<file path="config.mk">
export PLATFORM = asap7
export DESIGN_NAME = rc5_key_expander
export DESIGN_NICKNAME = d
export VERILOG_FILES = /design/src/rtl/rc5_key_expander.sv
export SDC_FILE = /design/constraint.sdc
export NUM_CORES = 2
export LEC_CHECK = 0
export BUFFER_PORTS_ARGS = -buffer_cell BUFx3_ASAP7_75t_R
export CAP_MARGIN = 10
export CORE_ASPECT_RATIO = 2
export CORE_MARGIN = 1
export CORE_UTILIZATION = 57
export CORNER = TC
export CTS_CLUSTER_DIAMETER = 40
export CTS_CLUSTER_SIZE = 16
export DETAILED_ROUTE_END_ITERATION = 10
export GPL_TIMING_DRIVEN = 0
export PLACE_DENSITY = 0.78
export SKIP_CTS_REPAIR_TIMING = 1
export SLEW_MARGIN = 20
export SYNTH_ARGS = -nofsm -noshare
export SYNTH_HDL_FRONTEND = slang
export SYNTH_SLANG_ARGS = --single-unit
</file>
<file path="constraint.sdc">
# times in ps, capacitances in fF
create_clock -name clk -period 1480 [get_ports clk]
set_input_delay 296 -clock clk [delete_from_list [all_inputs] [get_ports clk]]
set_output_delay 296 -clock clk [all_outputs]
set_load 2 [all_outputs]
</file>
<file path="src/rtl/rc5_key_expander.sv">
// rc5_key_expander: iterative RC5-16/r/16 key schedule generator with a registered subkey read port.
// Build option RC5_KEY_ZEROIZE_EN: wipe L/A/B at FIN and clear S/L tables on reset.
module rc5_key_expander #(
    parameter int          MAX_ROUNDS = 16,
    parameter logic [15:0] P16        = 16'hB7E1,
    parameter logic [15:0] Q16        = 16'h9E37
) (
    input  logic         clk,
    input  logic         rst,
    input  logic         start,
    input  logic [127:0] key,
    input  logic [4:0]   num_rounds,
    output logic         busy,
    output logic         done,
    output logic         sk_valid,
    output logic [5:0]   sk_count,
    input  logic [5:0]   sk_rd_addr,
    output logic [15:0]  sk_rd_data
);
    localparam int DEPTH = 2 * (MAX_ROUNDS + 1);
    typedef enum logic [2:0] {IDLE, LOAD, INIT, MIX, FIN} state_t;
    state_t      state_q, state_d;
    logic        busy_q, busy_d, done_q, done_d, valid_q, valid_d;
    logic [5:0]  t_q, t_d, i_q, i_d;
    logic [6:0]  n_q, n_d, cnt_q, cnt_d;
    logic [2:0]  j_q, j_d;
    logic [15:0] a_q, a_d, b_q, b_d, rd_q, rd_d;
    logic [15:0] s_q [DEPTH];
    logic [15:0] s_d [DEPTH];
    logic [15:0] l_q [8];
    logic [15:0] l_d [8];
    logic [4:0]  r_c;
    logic [5:0]  t_n, t_m;
    logic [15:0] a_n, ab, b_n;

    function automatic logic [15:0] rotl(input logic [15:0] x, input logic [3:0] s);
        logic [31:0] y;
        y = {x, x} << s;
        return y[31:16];
    endfunction

    always_comb begin
        r_c     = (num_rounds > 5'(MAX_ROUNDS)) ? 5'(MAX_ROUNDS) : num_rounds;
        t_n     = {r_c + 5'd1, 1'b0};
        t_m     = (t_n < 6'd8) ? 6'd8 : t_n;
        a_n     = rotl(s_q[i_q] + a_q + b_q, 4'd3);
        ab      = a_n + b_q;
        b_n     = rotl(l_q[j_q] + ab, ab[3:0]);
        state_d = state_q;
        busy_d  = busy_q;
        done_d  = 1'b0;
        valid_d = valid_q;
        t_d     = t_q;
        n_d     = n_q;
        i_d     = i_q;
        j_d     = j_q;
        a_d     = a_q;
        b_d     = b_q;
        cnt_d   = cnt_q;
        s_d     = s_q;
        l_d     = l_q;
        rd_d    = (valid_q && sk_rd_addr < t_q) ? s_q[sk_rd_addr] : 16'h0;
        case (state_q)
            IDLE: begin
                // busy is still high during the done cycle, so a start there is dropped
                if (done_q) begin
                    busy_d = 1'b0;
                end else if (start) begin
                    state_d = LOAD;
                    busy_d  = 1'b1;
                    valid_d = 1'b0;
                    t_d     = t_n;
                    n_d     = {1'b0, t_m} + {t_m, 1'b0};
                    for (int k = 0; k < 8; k++) l_d[k] = key[16*k +: 16];
                end
            end
            LOAD: begin
                s_d[0]  = P16;
                i_d     = 6'd1;
                state_d = INIT;
            end
            INIT: begin
                s_d[i_q] = s_q[i_q - 6'd1] + Q16;
                i_d      = i_q + 6'd1;
                if (i_q == t_q - 6'd1) begin
                    state_d = MIX;
                    i_d     = 6'd0;
                    j_d     = 3'd0;
                    a_d     = 16'h0;
                    b_d     = 16'h0;
                    cnt_d   = 7'd0;
                end
            end
            MIX: begin
                s_d[i_q] = a_n;
                l_d[j_q] = b_n;
                a_d      = a_n;
                b_d      = b_n;
                i_d      = (i_q == t_q - 6'd1) ? 6'd0 : i_q + 6'd1;
                j_d      = j_q + 3'd1;
                cnt_d    = cnt_q + 7'd1;
                state_d  = (cnt_q == n_q - 7'd1) ? FIN : MIX;
            end
            FIN: begin
                state_d = IDLE;
                done_d  = 1'b1;
                valid_d = 1'b1;
`ifdef RC5_KEY_ZEROIZE_EN
                l_d     = '{default: '0};
                a_d     = 16'h0;
                b_d     = 16'h0;
`endif
            end
            default: state_d = IDLE;
        endcase
    end

    always_ff @(posedge clk) begin
        s_q <= s_d;
        l_q <= l_d;
        if (!rst) begin
            state_q <= IDLE;
            busy_q  <= 1'b0;
            done_q  <= 1'b0;
            valid_q <= 1'b0;
            t_q     <= 6'd0;
            n_q     <= 7'd0;
            cnt_q   <= 7'd0;
            i_q     <= 6'd0;
            j_q     <= 3'd0;
            a_q     <= 16'h0;
            b_q     <= 16'h0;
            rd_q    <= 16'h0;
`ifdef RC5_KEY_ZEROIZE_EN
            s_q     <= '{default: '0};
            l_q     <= '{default: '0};
`endif
        end else begin
            state_q <= state_d;
            busy_q  <= busy_d;
            done_q  <= done_d;
            valid_q <= valid_d;
            t_q     <= t_d;
            n_q     <= n_d;
            cnt_q   <= cnt_d;
            i_q     <= i_d;
            j_q     <= j_d;
            a_q     <= a_d;
            b_q     <= b_d;
            rd_q    <= rd_d;
        end
    end

    assign busy       = busy_q;
    assign done       = done_q;
    assign sk_valid   = valid_q;
    assign sk_count   = t_q;
    assign sk_rd_data = rd_q;
endmodule

</file>
==> results.md <==
* Xor/xnor share of the synthesized area at 2.11%
* Cell mode on critical path: FAx1
* Setup tns final at -9795 ps
* Total GRT Usage at 29.0%
* Storage element area at 220 sq um
* # rows at 192
* CTS buffer count at 53
* Die Area at 0.00152 sq mm
* GRT overflow at 0
* Syn avg cell area at 0.117 sq um
* # Max-Cap Violations at 0
* CORE AREA at about 0.0013 sq mm
* Synth area leader: DFFHQNx1
* RD Place Congestion at between 0.8 and 0.9
* Routed len/inst at 5.24 um
* CTS max path bufs at 3
* Starting DRT DRC Count at 2,912
* Type of the worst min-delay path: flop to flop
* Synth area leaders: DFFHQNx1, OA211x2, NAND2x1
* Filler cell count at 7,341
* FF+latch count, synth at 753
* Post-route DRC at 0
* Yosys warns at 1
* Ant diodes at 0
* Slew margin rel. at ~38%
* Nets@finish at a little over 7,000
* Max incr delay on CP at 77 ps
* Clock sinks at 753
* Routed vias at between 70,000 and 80,000
* Number of global-route vias before repair at 63,748
* Layout cell share with drive strength beyond 1 at 42.9%
* Critical Path RT at roughly 1600 ps
* Tcrit/Tclk final at 106%
* Post-synth ARST share at 0%
* Syn Nets at between 6,000 and 7,000
* CTS tree: done
* # IOs at 167
* Final Max Slew Viols at 0
* Post-Place Cell Area at 805 sq um
* Outcome: finished with violations
* Post-synthesis adder-cell area fraction at 1.06%
* Initial core utilization at 57.4%
* Global-route wire length before repair at 49.2 mm
* Post-DP HPWL at 30.6 mm
* Hold Path Origin: s_q[532]
* Failing checks: setup timing
* R2R Path End: l_q[94]
* Netlist cell types at 48
* RSZ-0062 raised after global routing: true
* Hold Path End: s_q[532]
* Hold Slack at 62.4 ps
* Reg-to-reg slack, setup at -84 ps
* WL M4 at ~5.4 mm
* Clock transition time at the flip-flop clock pins of the worst setup and hold paths at 15 ps
* Power Density at 4830 mW/mm^2
* CTS root buffer: BUFx16f
* Synth top area share at between 20 and 30%
* Largest net degree at the start of global routing at 17
* Post-layout util at 62.5%
* Wire length on M2 at 7.11 mm
* Post-synth top flop: DFFHQNx1
* Area growth syn-to-layout at 8.99%
* Setup CP Type: flop to flop
* Simple-gate share of the synthesized area at 25.5%
* DR vias/cell at ~10
* Register area share after synthesis at 28.4%
* DP Worst Slack at -411 ps
* Synth Cell Area at 774 sq um
* Clock skew at 17.6 ps
* Setup WS post-layout at -83.8 ps
* Worst-Margin Slew at 200 ps
* Max Clk Rate at between 600 and 700 MHz
* LEAKAGE at 858 nW
* Most common cell in the netlist: NAND2x1
* Fin. Hold Viols at 0
* CP Max Fanout at 21
* Clk Latency, worst-skew pair at 103 ps
* Period minus WS final at 1564 ps
* DR WL M3 at 17.1 mm
* H-tree lvl count at 2
* Worst setup EP type: flop
* Syn Inst Count at 6,638
* ANT nets after route at 0
* Largest family of logic cells by synthesized area: compound AO/OA/AOI/OAI gates
* Drt total wl at 39.0 mm
* WHS Path Cells at 1
* R2R cell count at 40
* Compound-Gate Fraction of Synth Area at 34.2%
* Multi-input logic area at 487 sq um
* Die Y at ~54 um
* Most frequent cells after synthesis: NAND2x1, OA211x2, DFFHQNx1
* Final setup vio count at 144
* # port buffers at approximately 160
* Slowest cell on crit path: FAx1
* Drt pass-1 iters at 6
* Die X at 28.1 um
* Worst vdd ir at roughly 8.6 mV
* Design area at 844 sq um
* Reg-to-reg startpoint: i_q[0]
* Crit start category: flop
* Critical path arrival at 1646 ps
[worst max-delay path by stage]
stage / startpoint / end / slack, ps / cells past startpoint
after floorplan: i_q[1] / l_q[126] / 2 / 48
after global placement: i_q[0] / l_q[121] / -403 / 44
after detailed placement: i_q[0] / l_q[121] / -411 / 44
after CTS: i_q[0] / l_q[121] / -417 / 44
after global routing: i_q[1] / l_q[125] / -79 / 45
final: i_q[0] / l_q[94] / -84 / 40
[sequential cells by signal (all words and copies together), names as in the netlist]
signal      cells
a_q            16
b_q            16
busy            1
cnt_q           7
done            1
i_q             6
j_q             3
l_q           128
n_q             6
s_q           544
sk_count        5
sk_rd_data     16
sk_valid        1
state_q         3
[layout make-up]
type,count,area share (%)
tie,1,0.00518
clock inverter,2,0.0899
sequential,753,26.0
multi-input combinational,4750,57.8
tap,481,1.66
buffer,581,5.87
clock buffer,55,2.74
timing repair buffer,279,3.01
inverter,539,2.82
[metal layers]
layer	vias up	share of wire, %	GRT usage (%)
M1	23726	-	-
M4	3776	14	10.3
M6	250	0.91	0.972
M7	-	4.0	7.61
M2	38350	18	38.6
M5	447	19	33.1
M3	9999	44	57.0
[power breakdown]
| group | switching [mW] | leakage, nW | internal, mW | total, mW |
|---|---|---|---|---|
| registers | 0.0554 | 165 | 0.720 | 0.775 |
| logic | 1.62 | 655 | 1.09 | 2.71 |
| clock network | 0.238 | 38.3 | 0.356 | 0.594 |
[logic make-up after synthesis]
group | Yosys count
other | 1
DFF | 753
xor gates and xnor gates | 102
adders and majority gates | 51
and+or+nand+nor | 2223
AOI/OAI and AO/OA | 2371
buffers and inverters | 1137
[cell usage in the layout, fill, tap and decap left out, types with 148 or more instances in the layout]
cell type  netlist  routed
NOR2x1         218     216
OR3x1          296     295
AOI21x1        148     148
DFFHQNx1       753     752
BUFx2          581     497
INVx1          538     532
OA211x2        793     793
BUFx3           13     288
AO21x1         615     612
NAND2x1        904     903
OA21x2         427     427
AND2x2         478     477
[worst max-delay path: cells and delay by family (launching register included)]
kind                       cells  cell delay [ps]
AOI/OAI and AO/OA             13              500
adders and majority gates      7              276
buffers and inverters         13              357
DFF                            1               70
and+or+nand+nor                7              269
[through the flow]
stage | instances | power (mW)
after detailed placement | 7280 | 3.15
after global placement | 7280 | 3.13
after floorplan | 6638 | 2.58
final | 7441 | 4.07
after CTS | 7337 | 3.72
after global routing | 7441 | 4.08
No activity file was read; power rests on OpenSTA's default activity.
